## src/rtl/raster_out_handle.sv

```systemverilog
`default_nettype none
// +--------------------------------------------------------------------------+
// | Module      : raster_out_handle                                          |
// | Description : Converts the Pixel/Frame/Line stream into raster           |
// |               coordinates (i, j) and pixel data. Counts completed frames |
// |               and flags malformed lines/frames, resynchronising after    |
// |               them.                                                      |
// |               Optional: define RASTER_EDGE_COUNT_EN to report the number |
// |               of non-zero pixels in the last completed frame on          |
// |               EdgeCount. Otherwise EdgeCount is tied to 0.               |
// | Revision    : 1.0 - initial release                                      |
// +--------------------------------------------------------------------------+
module raster_out_handle #(
   parameter int PIX_W   = 8,
   parameter int COORD_W = 8,
   parameter int IMG_W   = 128,
   parameter int IMG_H   = 128,
   parameter int FCNT_W  = 16
) (
   input  logic                 Clk,
   input  logic                 Reset,
   input  logic [PIX_W-1:0]     PixelIn,
   input  logic                 ValidIn,
   input  logic                 FrameIn,
   input  logic                 LineIn,
   output logic [PIX_W-1:0]     data,
   output logic [COORD_W-1:0]   i,
   output logic [COORD_W-1:0]   j,
   output logic                 DataValid,
   output logic                 FrameOut,
   output logic [FCNT_W-1:0]    FrameCount,
   output logic                 LineErr,
   output logic                 FrameErr,
   output logic [2*COORD_W:0]   EdgeCount
);

   localparam logic [COORD_W-1:0] C_LAST_COL = COORD_W'(IMG_W - 1);
   localparam logic [COORD_W-1:0] C_LAST_ROW = COORD_W'(IMG_H - 1);

   typedef enum logic [0:0] {
      S_IDLE   = 1'b0,
      S_ACTIVE = 1'b1
   } state_t;

   state_t               state_q, state_d;
   logic [PIX_W-1:0]     data_q, data_d;
   logic [COORD_W-1:0]   i_q, i_d;
   logic [COORD_W-1:0]   j_q, j_d;
   logic                 dv_q, dv_d;
   logic                 fo_q, fo_d;
   logic [FCNT_W-1:0]    fcnt_q, fcnt_d;
   logic                 lerr_q, lerr_d;
   logic                 ferr_q, ferr_d;

   // Pixel is accepted and placed at (w_col, w_row) this cycle
   logic                 w_emit;
   logic [COORD_W-1:0]   w_col;
   logic [COORD_W-1:0]   w_row;

   // Next-position, error and frame-completion decode; i_q/j_q double as the current position
   always_comb begin
      state_d = state_q;
      data_d  = data_q;
      i_d     = i_q;
      j_d     = j_q;
      dv_d    = 1'b0;
      fo_d    = 1'b0;
      fcnt_d  = fcnt_q;
      lerr_d  = 1'b0;
      ferr_d  = 1'b0;
      w_emit  = 1'b0;
      w_col   = i_q;
      w_row   = j_q;

      if (ValidIn) begin
         if (state_q == S_IDLE) begin
            // Stray pixels are dropped silently until a frame starts
            if (FrameIn) begin
               w_emit  = 1'b1;
               w_col   = '0;
               w_row   = '0;
               state_d = S_ACTIVE;
            end
         end else begin
            // Long line (end of row, no LineIn) or short line (LineIn mid-row)
            if ((i_q == C_LAST_COL) && !LineIn)
               lerr_d = 1'b1;
            if ((i_q != C_LAST_COL) && LineIn)
               lerr_d = 1'b1;

            if (FrameIn) begin
               // Premature frame start: restart the raster, stay active
               ferr_d = 1'b1;
               w_emit = 1'b1;
               w_col  = '0;
               w_row  = '0;
            end else if (LineIn) begin
               if (j_q == C_LAST_ROW) begin
                  // A further line would leave the frame: drop and resync
                  ferr_d  = 1'b1;
                  state_d = S_IDLE;
               end else begin
                  w_emit = 1'b1;
                  w_col  = '0;
                  w_row  = j_q + COORD_W'(1);
               end
            end else if (i_q != C_LAST_COL) begin
               w_emit = 1'b1;
               w_col  = i_q + COORD_W'(1);
            end
            // Otherwise a long-line pixel: dropped, position holds
         end
      end

      if (w_emit) begin
         data_d = PixelIn;
         i_d    = w_col;
         j_d    = w_row;
         dv_d   = 1'b1;
         if ((w_col == C_LAST_COL) && (w_row == C_LAST_ROW)) begin
            fo_d    = 1'b1;
            fcnt_d  = fcnt_q + FCNT_W'(1);
            state_d = S_IDLE;
         end
      end
   end

   // State and output registers; reset overrides any input activity
   always_ff @(posedge Clk) begin
      if (Reset) begin
         state_q <= S_IDLE;
         data_q  <= '0;
         i_q     <= '0;
         j_q     <= '0;
         dv_q    <= 1'b0;
         fo_q    <= 1'b0;
         fcnt_q  <= '0;
         lerr_q  <= 1'b0;
         ferr_q  <= 1'b0;
      end else begin
         state_q <= state_d;
         data_q  <= data_d;
         i_q     <= i_d;
         j_q     <= j_d;
         dv_q    <= dv_d;
         fo_q    <= fo_d;
         fcnt_q  <= fcnt_d;
         lerr_q  <= lerr_d;
         ferr_q  <= ferr_d;
      end
   end

   assign data       = data_q;
   assign i          = i_q;
   assign j          = j_q;
   assign DataValid  = dv_q;
   assign FrameOut   = fo_q;
   assign FrameCount = fcnt_q;
   assign LineErr    = lerr_q;
   assign FrameErr   = ferr_q;

`ifdef RASTER_EDGE_COUNT_EN
   localparam int C_EC_W = 2*COORD_W + 1;

   logic [C_EC_W-1:0] ecnt_q, ecnt_d;
   logic [C_EC_W-1:0] edge_q, edge_d;

   // Running non-zero count; an emit at (0,0) is always a frame (re)start
   always_comb begin
      ecnt_d = ecnt_q;
      edge_d = edge_q;
      if (w_emit) begin
         ecnt_d = (((i_d == '0) && (j_d == '0)) ? '0 : ecnt_q)
                  + C_EC_W'(PixelIn != '0);
         if (fo_d)
            edge_d = ecnt_d;
      end
   end

   // Edge counter registers
   always_ff @(posedge Clk) begin
      if (Reset) begin
         ecnt_q <= '0;
         edge_q <= '0;
      end else begin
         ecnt_q <= ecnt_d;
         edge_q <= edge_d;
      end
   end

   assign EdgeCount = edge_q;
`else
   assign EdgeCount = '0;
`endif

endmodule
`default_nettype wire

```

## config.mk

```make
export PLATFORM = ihp-sg13g2
export DESIGN_NAME = raster_out_handle
export DESIGN_NICKNAME = d
export VERILOG_FILES = /design/src/rtl/raster_out_handle.sv
export SDC_FILE = /design/constraint.sdc
export NUM_CORES = 1
export LEC_CHECK = 0
export BUFFER_PORTS_ARGS = -buffer_cell sg13g2_buf_2
export CAP_MARGIN = 20
export CORE_MARGIN = 17
export CORE_UTILIZATION = 50
export DETAILED_ROUTE_END_ITERATION = 6
export PLACE_DENSITY_LB_ADDON = 0.25
export SYNTH_ARGS = -nofsm -noshare
export SYNTH_HDL_FRONTEND = slang
export SYNTH_SLANG_ARGS = --single-unit
```

## constraint.sdc

```tcl
create_clock -name Clk -period 1.9 [get_ports Clk]
set_input_delay 0.285 -clock Clk [delete_from_list [all_inputs] [get_ports Clk]]
set_output_delay 0.285 -clock Clk [all_outputs]
set_load 0.005 [all_outputs]
```

After elaboration in Yosys (flattened, before gate mapping)
Cells that the tools add are included.
{ "totals": {"register_bits": 45, "in_bits": 13, "out_inout_bits": 61, "elab_cells": 60} }
{ "classes": {"add_sub_neg": 3, "eq_ne": 5, "n_mux": 33, "bitwise_logic": 3, "n_reduce_logical": 7} }
{ "op_table": {"columns": ["operator", "n"], "rows": [
  ["8-bit 2-to-1 mux", 13],
  ["8-bit by 7-bit == test with 1-bit output (second input constant)", 4],
  ["1-bit 2-to-1 mux", 20],
  ["16-bit by 1-bit adder with 16-bit output (second input constant)", 1],
  ["8-bit by 1-bit adder with 8-bit output (second input constant)", 2],
  ["8-bit by 7-bit inequality test with 1-bit output (second input constant)", 1],
  ["1-bit logical AND", 3],
  ["1-bit inverter", 3],
  ["3-bit OR reduction", 1],
  ["2-bit AND reduction", 1],
  ["2-bit OR reduction", 1],
  ["1-bit logical NOT", 1]
]} }

Longest topological paths before layout
Gate-level depths: netlist (run 1).
{ "logic_depth": {"depth_word": 10, "mapped_depth": 11, "mapped_depth_nobuf": 7} }

Least setup slack after synthesis (run 1)
Ideal clock, no wire load.
{ "synth_timing": {"path_kind": "input -> register", "from": "input port ValidIn", "to": "register fcnt_q[10] (netlist: FrameCount[10])", "setup_time_ps": 122, "t_arrival_ps": 1625, "t_required_ps": 1778, "slack_ps": 153, "stages": 11, "n_path_buf": 4, "cell_sequence": "buf_2 -> nand3b_1 -> buf_2 -> nor3_1 -> or2_1 -> nand4_1 -> or4_1 -> buf_4 -> buf_16 -> nor3_2 -> mux2_1"} }
{ "synth_between": {"elab_chain_cells": 4, "word_cells_on_any_way": 7, "cone_classes": "eq/ne (2); mux (3); reduce/logical (2)"} }
{ "synth_rtl": {"columns": ["element", "line", "text"], "rows": [
  ["start, declared", "23", "input logic ValidIn,"],
  ["8-bit 2-to-1 mux", "75", "if (ValidIn) begin"],
  ["8-bit by 7-bit == test with 1-bit output", "120", "if ((w_col == C_LAST_COL) && (w_row == C_LAST_ROW)) begin"],
  ["1-bit logical AND", "120", null],
  ["2-bit AND reduction (no line) *", null, null],
  ["end signal, assigned", "147", "fcnt_q <= fcnt_d;"],
  ["end, declared", "51", "logic [FCNT_W-1:0] fcnt_q, fcnt_d;"]
]} }
Every way passes the cells marked *; elsewhere a longest branch is shown, timed or not.
A chain may end at the register's enable or synchronous reset.

Worst setup path after layout (run 1)
{ "layout_timing": {"from": "register i_q[1] (netlist: i[1])", "to": "register fcnt_q[4] (netlist: FrameCount[4])"} }
{ "layout_between": {"elab_chain_cells": 9, "word_cells_on_any_way": 17, "cone_classes": "add/sub (1); eq/ne (2); mux (12); reduce/logical (2)"} }
{ "layout_rtl": {"columns": ["element", "line", "text"], "rows": [
  ["start, declared", "47", "logic [COORD_W-1:0] i_q, i_d;"],
  ["start signal, assigned", "143", "i_q <= i_d;"],
  ["8-bit by 1-bit adder with 8-bit output / 8-bit by 7-bit inequality test with 1-bit output (equally long branches)", "109, 107", null],
  ["8-bit 2-to-1 mux", "107", "end else if (i_q != C_LAST_COL) begin"],
  ["8-bit 2-to-1 mux", "97", "end else if (LineIn) begin"],
  ["8-bit 2-to-1 mux", "91", "if (FrameIn) begin"],
  ["8-bit 2-to-1 mux", "76", "if (state_q == S_IDLE) begin"],
  ["8-bit 2-to-1 mux", "75", null],
  ["8-bit by 7-bit == test with 1-bit output", "120", null],
  ["1-bit logical AND", "120", null],
  ["2-bit AND reduction (no line) *", null, null]
]} }
Marks and branches as above.

==> impl.org, run 1 <==
** Run status
- The run finished with clean final reports.

** Power and ir drop
- Across the VDD grid, the largest voltage drop is 3.73 mV.
- Power per cell area :: roughly 300 mW/mm^2
- Leakage power :: 227 nW

** Timing
- In the finished design, the share of the clock period the worst path needs comes to 0.947.
- The final count of hold timing violations is 0.
- Static timing analysis puts the maximum clock frequency at 556 MHz.
- Worst clock skew on the final layout :: approximately 0.0037 ns
- Setup violations remaining at the end of the flow were counted as 0.
- Pins over their fanout limit :: 0
- The clock period could shrink to between 1.5 and 2 ns.
- The max-slew violation count was 0.
- Worst slew margin relative to its limit :: 0.894
- Slew at the pin closest to its max-slew limit :: 0.267 ns
- For the final routed database, the setup TNS stands at 0 ns.

** Layout
- Filler cell count :: 514
- Number of nets in the final layout :: 474
- Final design instance area without fill :: 0.00600 mm^2
- Commonest non-fill, non-tap cell in the layout :: sg13g2_buf_2
- From synthesis to final layout, the design area changed by 21.3%.
- Antenna Diode Count :: 0
- In the final layout, the share of cells above drive strength 1 is 0.162.
- Commonest non-fill, non-tap cells in the layout :: sg13g2_buf_2, sg13g2_dfrbpq_1, sg13g2_tiehi, sg13g2_nand2_1, sg13g2_buf_1

** Logic synthesis
- Post-synthesis cell area :: 0.00495 mm^2
- Of the total synthesized cell area, the portion taken by XOR and XNOR cells is 0.00293.
- After synthesis, the share of cell area in mux cells is 0.0403.
- Distinct cell type count of the synthesized netlist :: 34
- Average cell area after synthesis :: 15.0 um^2
- Prevailing post-synth register cell :: sg13g2_dfrbpq_1
- Number of register bits inferred by synthesis :: 45
- Compound-gate portion of the synthesized area :: 0.0858
- Fraction of the yosys area taken by sequential cells :: 0.446
- Largest family of logic cells by synthesized area :: simple AND/OR/NAND/NOR gates
- Counting every instance in the synthesized netlist gives 330.
- Area share of and/or/nand/nor cells after synthesis :: 0.336
- For this run, the number of Yosys warnings is 1.

** Detailed routing
- After detailed routing, the wire length on Metal2 is around 4700 um.
- After detailed routing, the total wire length is ~9500 um.
- After detailed routing, the number of remaining DRC violations is 0.
- Summed over all nets, wire length on Metal3 after detailed routing comes to 4390 um.
- Dividing the detail-routed wire length by the instance count gives 20.6 um.
- After detailed routing, the Metal4 layer carries 382 um of wire.
- In this run the remaining antenna-violating nets after routing total 0.
- Via density per instance :: 5.41
- The pre-antenna-repair detailed-routing pass consisted of 4 iterations.
- The first routing iteration left 179 violations.
- Total via count after detailed routing :: 2500

** Floorplan
- The initialized floorplan defines 25 standard-cell rows.
- Starting utilization of the core area :: 0.530
- Core outline area :: 0.00934 mm^2
- The die covers 0.0178 mm^2.
- Die Span Y :: 133 um
- Number of top-level pins :: 74
- X dimension of the die :: 133 um
- Number of tap cells added at floorplan :: 0

** Worst setup path
- STA classifies the critical path endpoint as a flip-flop.
- Crit Path Class :: flip-flop to flip-flop
- Data arrives at the worst endpoint at 1.91 ns.
- Data required, critical path :: 2.01 ns
- Type of origin of the critical path :: flip-flop
- Critical path fanouts, max :: 8

** Global route
- For this run, global-route usage on Metal2 was measured as 0.178.
- The first global-routing pass estimated roughly 15000 um of wire.
- Pin count of the biggest net entering global routing :: 9
- In this run the most used layer during global routing was Metal2.
- For this run, the total global-route usage over all layers was measured as 0.0737.
- In the global route stage, Metal4 resource usage came out at 0.00396.
- After global routing the overflow that remains totals 0.
- Number of global-route vias before repair :: 2484
- The initial antenna violation count is 0.
- GR Metal3 Demand/Resource :: 0.120

** CTS
- Worst-case clock buffer depth :: 2
- The later pin in the worst-skew pair is clocked with a latency of 0.23 ns.
- Counting every sink on the clock net gives 45.
- Clock slew at reported path FFs :: 0.05 ns
- CTS placed an instance of sg13g2_buf_4 at the clock tree root.
- The H-tree was split into 3 levels.
- TritonCTS built the clock tree.
- The number of gates resized after CTS was 0.
- The number of clock buffers added by TritonCTS is 9.

** Placed design
- Detailed placement finished with a half-perimeter wire length of 7640 um.
- GPL Wtd Cong :: 0.539
- The placed instances occupy a cell area of 0.00581 mm^2.
- In this run the tool buffered the top-level ports with 56 buffer cells.

** Hold path
- The worst hold path belongs to the class input port to flip-flop.

** Run
- Max Cap Violations :: 0
==> stage by stage <==
stage | cells | worst slack, ns | util | power, mW | hold slack (ns)
after floorplan | 390 | 0.153 | - | 1.38 | 0.281
after global placement | 444 | 0.0731 | 0.622 | 1.40 | 0.283
after detailed placement | 444 | 0.0472 | 0.622 | 1.40 | 0.290
after CTS | 456 | 0.0482 | 0.637 | 1.79 | 0.180
after global routing | 462 | -0.0319 | 0.642 | 1.84 | 0.170
final | 462 | 0.101 | 0.642 | 1.78 | 0.187
==> repair_timing <==
action                                  in CTS  in global routing
endpoints found under the setup margin       0                 15
setup buffers                                0                  6
hold buffers                                 0                  0
==> path summary, 6_finish.rpt <==
| path | from | to | slack [ns] | cells past startpoint |
|---|---|---|---|---|
| worst max-delay path | i[1]$_SDFFE_PP0P_ | FrameCount[4]$_SDFFE_PP0P_ | 0.10 | 9 |
| worst min-delay path | Reset | FrameCount[12]$_SDFFE_PP0P_ | 0.19 | 2 |
| worst max register to register | i[1]$_SDFFE_PP0P_ | FrameCount[4]$_SDFFE_PP0P_ | 0.10 | 9 |
| worst min register to register | data[0]$_SDFFE_PP0P_ | data[0]$_SDFFE_PP0P_ | 0.30 | 2 |
==> critical path, stage by stage, from the launching register on <==
cell and delay, ns:
sg13g2_dfrbpq_1 0.22, sg13g2_nand4_1 0.25, sg13g2_or4_1 0.31, sg13g2_nand3_1 0.09, sg13g2_nand3_1 0.09, sg13g2_or4_1 0.24
sg13g2_buf_1 0.12, sg13g2_buf_2 0.13, sg13g2_or4_1 0.19, sg13g2_nand2_1 0.04
==> cells in the mapped netlist, drive strengths merged (3+ instances only) <==
| master | count | area share |
|---|---|---|
| or4 | 10 | 0.029 |
| buf | 36 | 0.068 |
| nor3 | 18 | 0.037 |
| and2 | 9 | 0.017 |
| and3 | 7 | 0.018 |
| dfrbpq | 45 | 0.45 |
| or2 | 3 | 0.0055 |
| nor4 | 6 | 0.018 |
| nand4 | 10 | 0.022 |
| nand3 | 17 | 0.031 |
| nor2b | 13 | 0.024 |
| nor2 | 25 | 0.037 |
| a21oi | 21 | 0.039 |
| o21ai | 16 | 0.029 |
| mux2 | 11 | 0.040 |
| and4 | 5 | 0.015 |
| nand2 | 42 | 0.062 |
| inv | 17 | 0.019 |
| or3 | 4 | 0.010 |
| nand2b | 3 | 0.0055 |
| a21o | 3 | 0.0077 |
==> power by group <==
| group | internal [mW] | total (mW) | switching, mW |
|---|---|---|---|
| clock | 0.179 | 0.388 | 0.209 |
| combinational | 0.0293 | 0.0886 | 0.0593 |
| sequential | 1.29 | 1.30 | 0.00495 |
| total | 1.50 | 1.78 | 0.273 |
==> per-layer routing <==
layer,share of wire,vias up
Metal1,-,1357
Metal2,0.50,1065
Metal3,0.46,78
Metal4,0.040,0
Metal5,0,-
==> area by class of cell <==
| type | count | area (um^2) | share of cell area |
|---|---|---|---|
| multi-input combinational | 230 | 2300 | 0.383 |
| sequential | 45 | 2200 | 0.367 |
| timing repair buffer | 96 | 806 | 0.134 |
| tie | 62 | 450 | 0.0750 |
| clock buffer | 9 | 131 | 0.0218 |
| inverter | 17 | 92.5 | 0.0154 |
| clock inverter | 3 | 16.3 | 0.00272 |
==> logic make-up (layout without fill, tap and decap cells) <==
family / Yosys count / after routing
xor+xnor: 1 / 1
compound gates: 44 / 44
simple gates: 174 / 174
buf+inv: 53 / 125
flops: 45 / 45
other cells: 2 / 62
mux: 11 / 11
==> registers in the layout (all words and copies together) (netlist names) <==
signal	cells
j	8
FrameCount	16
LineErr	1
DataValid	1
state_q	1
FrameOut	1
data	8
i	8
FrameErr	1
Power figures use the tool's default switching activity.
==> run 2: changes to the inputs <==
CTS_BUF_LIST = sg13g2_buf_8   (was default)
==> impl.org, run 2 (synthesis results as in run 1) <==
** Layout
- The area growth from synthesis to layout is 23.0%.
- Number of nets in the final layout :: 474 (unchanged)
- The post-layout instance area was 0.00608 mm^2 (+1.4%).
- The fill cell total of the finished layout is 499 (-2.9%).
- The antenna diode count came to 0 (unchanged).
- The library cell used most frequently in the layout, excluding fill and tap cells, is sg13g2_buf_2.
- The multi-input logic area is 0.00230 mm^2 (unchanged).
- Number of flip-flops in the largest register :: 16 (unchanged)
- In the layout the commonest cells are sg13g2_buf_2, sg13g2_dfrbpq_1, sg13g2_tiehi, sg13g2_nand2_1, sg13g2_buf_1.
- The storage element area came to 0.00220 mm^2 (unchanged).
- The ratio of cells with drive above 1 in the final layout was 0.165 (+0.00216).

** Detailed routing
- DRT Wirelength :: 9530 um (+0.23%)
- Total via count after detailed routing :: 2481 (-0.76%)
- The number of design-rule violations left by the first detailed-router iteration came to 202 (+13%).
- The iteration count of the initial detailed-routing pass is 4 (unchanged).
- The routed wire length per instance was 20.6 um (+0.23%).
- DR DRC count :: 0 (unchanged)
- Remaining antenna violation count :: 0 (unchanged)
- Via density per instance :: 5.37 (-0.76%)

** Worst setup path
- The data arrival time of the critical path was 1.84 ns (-0.07 ns).
- Critical Path Sink Type :: flip-flop
- The worst setup path is launched from a flip-flop.
- The required time of the critical path is 1.95 ns (-0.06 ns).
- The flop-to-flop setup slack came to 0.12 ns (+0.02 ns).
- The largest driver fanout on the critical path was 7 (-1).
- Crit Path Class :: flip-flop to flip-flop

** CTS
- Clock sinks :: 45 (unchanged)
- The number of buffers added by the clock tree synthesis step is 9 (unchanged).
- TritonCTS built the clock tree.
- Clock latency on the worst-skew pair :: 0.17 ns (-0.06 ns)
- Root buf cell :: sg13g2_buf_8
- Clock slew at reported path FFs :: 0.03 ns (-0.02 ns)
- The number of H-tree levels is 3 (unchanged).
- Worst-case clock buffer depth :: 2 (unchanged)

** Timing
- The normalized max-slew margin came to 0.895 (+0.000978).
- The achievable frequency was 561 MHz (+0.88%).
- Setup violation total in the final timing report :: 0 (unchanged)
- The final count of hold timing violations was 0 (unchanged).
- Pins over their fanout limit :: 0 (unchanged)
- The worst clock skew came to 0.00332 ns (-0.000361 ns).
- Share of the cycle needed by the critical path after routing :: 0.938 (-0.00830)
- The final period demand of the worst path came to 1.78 ns (-0.0158 ns).
- The max-slew violation count came to 0 (unchanged).
- The transition time at the pin with the least slew margin was 0.264 ns (-0.00245 ns).

** Power and ir drop
- The power density of the placed cells came to 325 mW/mm^2 (+9.9%).
- The total leakage power was 227 nW (-0.14%).
- Worst IR drop on VDD :: 3.10 mV (-17%)
- The total power came to 1.98 mW (+11%).

** Placed design
- The quantity of I/O buffers inserted on ports came to 56 (unchanged).
- The post-place instance area was 0.00581 mm^2 (unchanged).
- HPWL Detailed :: 7640 um (unchanged)
- The final weighted congestion in routability-driven placement is 0.539 (unchanged).

** Floorplan
- Number of tap cells added at floorplan :: 0 (unchanged)
- The x dimension of the die was 133 um (unchanged).
- Starting utilization of the core area :: 0.530 (unchanged)
- The count of boundary I/O pins is 74 (unchanged).
- The core outline area came to 0.00934 mm^2 (unchanged).
- The floorplan die area was 0.0178 mm^2 (unchanged).
- Die Span Y :: 133 um (unchanged)
- The number of core rows was 25 (unchanged).

** Global route
- Sum of overflow across all layers after global routing :: 0 (unchanged)
- The initial antenna violation count came to 0 (unchanged).
- The combined global-route utilization of all metal layers is 0.0742 (+0.000515).
- The via count of the first global-routing pass is 2474 (-0.40%).
- First-pass GRT wire length :: 14900 um (+0.24%)
- The largest net degree at the start of global routing came to 9 (unchanged).

** Run
- Max Cap Violations :: 0 (unchanged)

** Run status
- The flow ran to the end, and the final reports show no timing, DRC or antenna violations.

** Hold path
- In this run the worst hold path is classified as input port to flip-flop.
==> run 2: cell types whose count changed in the layout (fill, tap and decap cells not counted) <==
cell          previous run  this run
sg13g2_buf_8             0         9
sg13g2_buf_1            36        35
sg13g2_buf_2            60        61
sg13g2_buf_4             9         0
==> run 2: worst max-delay path, cell delays in order, from the launching register on <==
cell and delay [ns]:
sg13g2_dfrbpq_1 0.21, sg13g2_nand4_1 0.25, sg13g2_or4_1 0.31, sg13g2_nand3_1 0.09, sg13g2_nand3_1 0.09, sg13g2_or4_1 0.25
sg13g2_buf_2 0.15, sg13g2_nor4_2 0.14, sg13g2_mux2_1 0.18
==> run 2: area by class of cell <==
type	count	area share
timing repair buffer	96	0.133
clock inverter	3	0.00268
clock buffer	9	0.0349
multi-input combinational	230	0.378
sequential	45	0.362
inverter	17	0.0152
tie	62	0.0740
==> run 2: routing by layer <==
layer | vias up | global-route usage | wire (um)
Metal4 | 2 | 0.00290 | 330
Metal2 | 1059 | 0.177 | 4800
Metal1 | 1359 | - | -
Metal5 | - | 0 | 20
Metal3 | 61 | 0.123 | 4380
==> run 2: repair_timing <==
item	CTS	global route
setup endpoints to repair	0	16
setup buffers	0	6
resized for setup	0	1
hold buffers	0	0
==> run 2: worst paths after layout <==
check | startpoint | end | depth (start not counted)
worst min register to register | data[0]$_SDFFE_PP0P_ | data[0]$_SDFFE_PP0P_ | 2
worst max-delay path | i[1]$_SDFFE_PP0P_ | FrameCount[15]$_SDFFE_PP0P_ | 8
worst max register to register | i[1]$_SDFFE_PP0P_ | FrameCount[15]$_SDFFE_PP0P_ | 8
worst min-delay path | Reset | FrameCount[12]$_SDFFE_PP0P_ | 2
==> run 2: per-stage QoR <==
step | setup slack, ns | TNS [ns] | instances | util | hold slack, ns
after detailed placement | 0.0472 | 0 | 444 | 0.622 | 0.290
final | 0.117 | 0 | 462 | 0.651 | 0.252
after global placement | 0.0731 | 0 | 444 | 0.622 | 0.283
after CTS | 0.0528 | 0 | 456 | 0.646 | 0.240
after global routing | -0.0100 | -0.0420 | 462 | 0.651 | 0.247
after floorplan | 0.153 | 0 | 390 | - | 0.281
==> run 2: power breakdown <==
part / switching, mW / internal, mW
Sequential: 0.00499 / 1.30
Clock: 0.232 / 0.352
Combinational: 0.0595 / 0.0293
==> run 3: changes to the inputs <==
CORE_MARGIN = 20   (was 17)
==> impl.org, run 3 (synthesis results as in run 1) <==
** Run status
- Status :: finished, final reports clean

** Timing
- The achievable frequency is 563 MHz (+0.42%).
- The accumulated negative setup slack is 0 ns (unchanged).
- The transition time at the pin with the least slew margin came to 0.259 ns (-0.00514 ns).
- Worst-case setup margin in the final layout :: 0.125 ns (+0.00740 ns)
- The normalized max-slew margin is 0.897 (+0.00205).
- The max-slew violation count was 0 (unchanged).
- Setup repair after global routing left no endpoint under its margin.
- Worst clock skew on the final layout :: 0.00415 ns (+0.000829 ns)
- Share of the cycle needed by the critical path after routing :: 0.934 (-0.00390)
- Setup violation total in the final timing report :: 0 (unchanged)
- Pins over their fanout limit :: 0 (unchanged)
- The final period demand of the worst path came to 1.78 ns (-0.00740 ns).
- The final count of hold timing violations was 0 (unchanged).

** Global route
- Total Routing Usage GR :: 0.0691 (-0.00517)
- Pin count of the biggest net entering global routing :: 9 (unchanged)
- Number of global-route vias before repair :: 2549 (+3.0%)
- The first-pass GRT wire length is 15400 um (+3.4%).
- Number of antenna violations at the first check in global routing :: 0 (unchanged)
- The total global routing overflow is 0 (unchanged).

** Layout
- Share of post-route cells with drive strength above 1 :: 0.161 (-0.00321)
- Commonest non-fill, non-tap cells in the layout :: sg13g2_buf_2, sg13g2_dfrbpq_1, sg13g2_tiehi, sg13g2_nand2_1, sg13g2_buf_1
- Post-Route Utilization :: 0.654 (+0.00272)
- The fill cell total of the finished layout was 501 (+0.40%).
- The flip-flop count of the largest register, all copies and words added came to 16 (unchanged).
- Antenna Diode Count :: 0 (unchanged)
- Leaving out fill and tap cells, the most frequent cell in the layout is sg13g2_buf_2.
- Relative to the synthesized area, the layout overhead comes to 23.5%.
- Number of nets in the final layout :: 477 (+0.63%)
- The post-layout instance area came to 0.00611 mm^2 (+0.42%).

** Detailed routing
- The routed wire length per instance was 21.1 um (+2.4%).
- Via density per instance :: 5.38 (+0.24%)
- The post-route Metal2 wirelength came to 5060 um (+5.5%).
- The Metal4 wire length came to 158 um (-52%).
- The iteration count of the initial detailed-routing pass is 4 (unchanged).
- DRT Wirelength :: 9820 um (+3.1%)
- The via total after detailed routing came to 2503 (+0.89%).
- The number of design-rule violations left by the first detailed-router iteration came to 144 (-29%).
- Routed wl Metal3 :: 4600 um (+5.0%)
- The post-route DRC violation count was 0 (unchanged).
- Signal routing reaches up to Metal4.
- Remaining antenna violation count :: 0 (unchanged)

** Worst setup path
- The worst setup path is captured at a flip-flop.
- Crit path buffers/inverters :: 4 (+3)
- Tracing the worst setup path back leads to its startpoint at j[5]$_SDFFE_PP0P_.
- The largest driver fanout on the critical path came to 8 (+1).
- The setup path with the least slack is of type flip-flop to flip-flop.
- Walking the worst path, the cells encountered are nand3b_1 > buf_1 > buf_1 > nor4_1 > nand4_1 > or4_1 > buf_1 > buf_2 > or4_1 > nand2_1.
- In this design, the critical path's most frequently occurring cell is sg13g2_buf_1.
- Grouping stages by cell kind, the critical path spends the most delay in simple AND/OR/NAND/NOR gates.
- Reg-to-Reg Start :: j[5]$_SDFFE_PP0P_
- The largest individual stage delay along the critical path comes from the cell sg13g2_or4_1.
- The largest incremental delay on the critical path came to 0.25 ns (-0.06 ns).
- CP Data Arrival Time :: 1.83 ns (about the same)
- The required time of the critical path came to 1.96 ns (about the same).
- Type of origin of the critical path :: flip-flop

** CTS
- The deepest clock path buffer count was 2 (unchanged).
- The number of buffers added by the clock tree synthesis step was 9 (unchanged).
- H-tree depth :: 3 (unchanged)
- Clock slew at reported path FFs :: 0.03 ns (about the same)
- The number of clock sinks was 45 (unchanged).
- Quantity of hold-fixing buffers added after cts :: 0 (unchanged)
- Clock tree from TritonCTS :: done
- Root buf cell :: sg13g2_buf_8
- The clock latency reported for the late side of the worst-skew pair came to 0.17 ns (about the same).

** Power and ir drop
- Switching power summed over all nets :: 300 uW (+1.3%)
- The register share of total power was 0.658 (-0.002).
- The switching power as a share of total power is 0.152 (+0.00165).
- The maximum VDD drop was 4.44 mV (+43%).
- The total power came to 1.98 mW (+0.24%).
- Cell Int Power :: 1.68 mW (about the same)
- Combinational fraction of design power :: 0.045 (about the same)
- The power density of the placed cells was 325 mW/mm^2 (-0.18%).
- Leakage power :: 225 nW (-0.68%)
- The clock power share was 0.297 (about the same).

** Floorplan
- Die Span Y :: 139 um (+4.5%)
- The number of core rows came to 25 (unchanged).
- X dimension of the die :: 139 um (+4.5%)
- The starting density of the core was 0.530 (unchanged).
- Total Die Area :: 0.0195 mm^2 (+9.2%)
- Number of tap cells added at floorplan :: 0 (unchanged)
- The count of boundary I/O pins came to 74 (unchanged).
- Core outline area :: 0.00934 mm^2 (unchanged)

** Hold path
- The min-delay analysis places its worst path in the category input port to flip-flop.
- Hold Crit Start :: Reset

** Placed design
- HPWL Detailed :: 7950 um (+4.0%)
- GPL Wtd Cong :: 0.545 (+1.3%)
- Post-place instance area :: 0.00585 mm^2 (+0.75%)
- The post-placement setup slack came to 0.0111 ns (-0.0361 ns).
- Count of input and output buffers :: 56 (unchanged)

** Run
- Max Cap Violations :: 0 (unchanged)
[run 3: cell types whose count changed in the layout (fill, tap and decap cells not counted)]
cell	delta
sg13g2_buf_1	+4
sg13g2_buf_2	-2
sg13g2_buf_4	+1
[run 3: worst register-to-register path, stage by stage (launching register included)]
cell             delay (ns)
sg13g2_dfrbpq_1        0.24
sg13g2_nand3b_1        0.16
sg13g2_buf_1           0.11
sg13g2_buf_1           0.08
sg13g2_nor4_1          0.17
sg13g2_nand4_1         0.14
sg13g2_or4_1           0.25
sg13g2_buf_1           0.14
sg13g2_buf_2           0.14
sg13g2_or4_1           0.20
sg13g2_nand2_1         0.04
[run 3: final timing paths]
kind / to / slack, ns / depth (start not counted)
hold reg to reg: data[7]$_SDFFE_PP0P_ / 0.29 / 2
setup reg to reg: FrameCount[5]$_SDFFE_PP0P_ / 0.12 / 10
setup / recovery: FrameCount[5]$_SDFFE_PP0P_ / 0.12 / 10
hold / removal: FrameCount[12]$_SDFFE_PP0P_ / 0.28 / 2
[run 3: what timing repair did]
item	in CTS	in global routing
gates resized for setup	0	0
setup endpoints to repair	0	11
setup buffers	0	3
[run 3: metal layers]
metal / global-route usage / vias up
Metal5: 0 / -
Metal3: 0.118 / 48
Metal1: - / 1367
Metal4: 0 / 0
Metal2: 0.163 / 1088
[run 3: power by group through the flow]
stage	Sequential, mW	Combinational [mW]	Clock [mW]
after CTS	1.30	0.0862	0.605
after floorplan	1.32	0.0597	0
final	1.30	0.0898	0.588
after detailed placement	1.32	0.0856	0
after global placement	1.32	0.0843	0
after global routing	1.30	0.103	0.635
[run 3: area by class of cell]
cell class	instances	area [um^2]	area share
clock buffers	9	212	0.0347
inverters	17	92.5	0.0151
multi-input cells	230	2300	0.377
tie cells	62	450	0.0737
clock inverters	3	16.3	0.00267
flip-flops and latches	45	2200	0.361
repair buffers	99	833	0.136
[run 3: per-stage QoR]
stage,cells,hold slack [ns]
3_3_place_gp,450,0.284
4_1_cts,462,0.275
5_1_grt,465,0.282
6_report,465,0.280
2_1_floorplan,390,0.281
3_5_place_dp,450,0.289
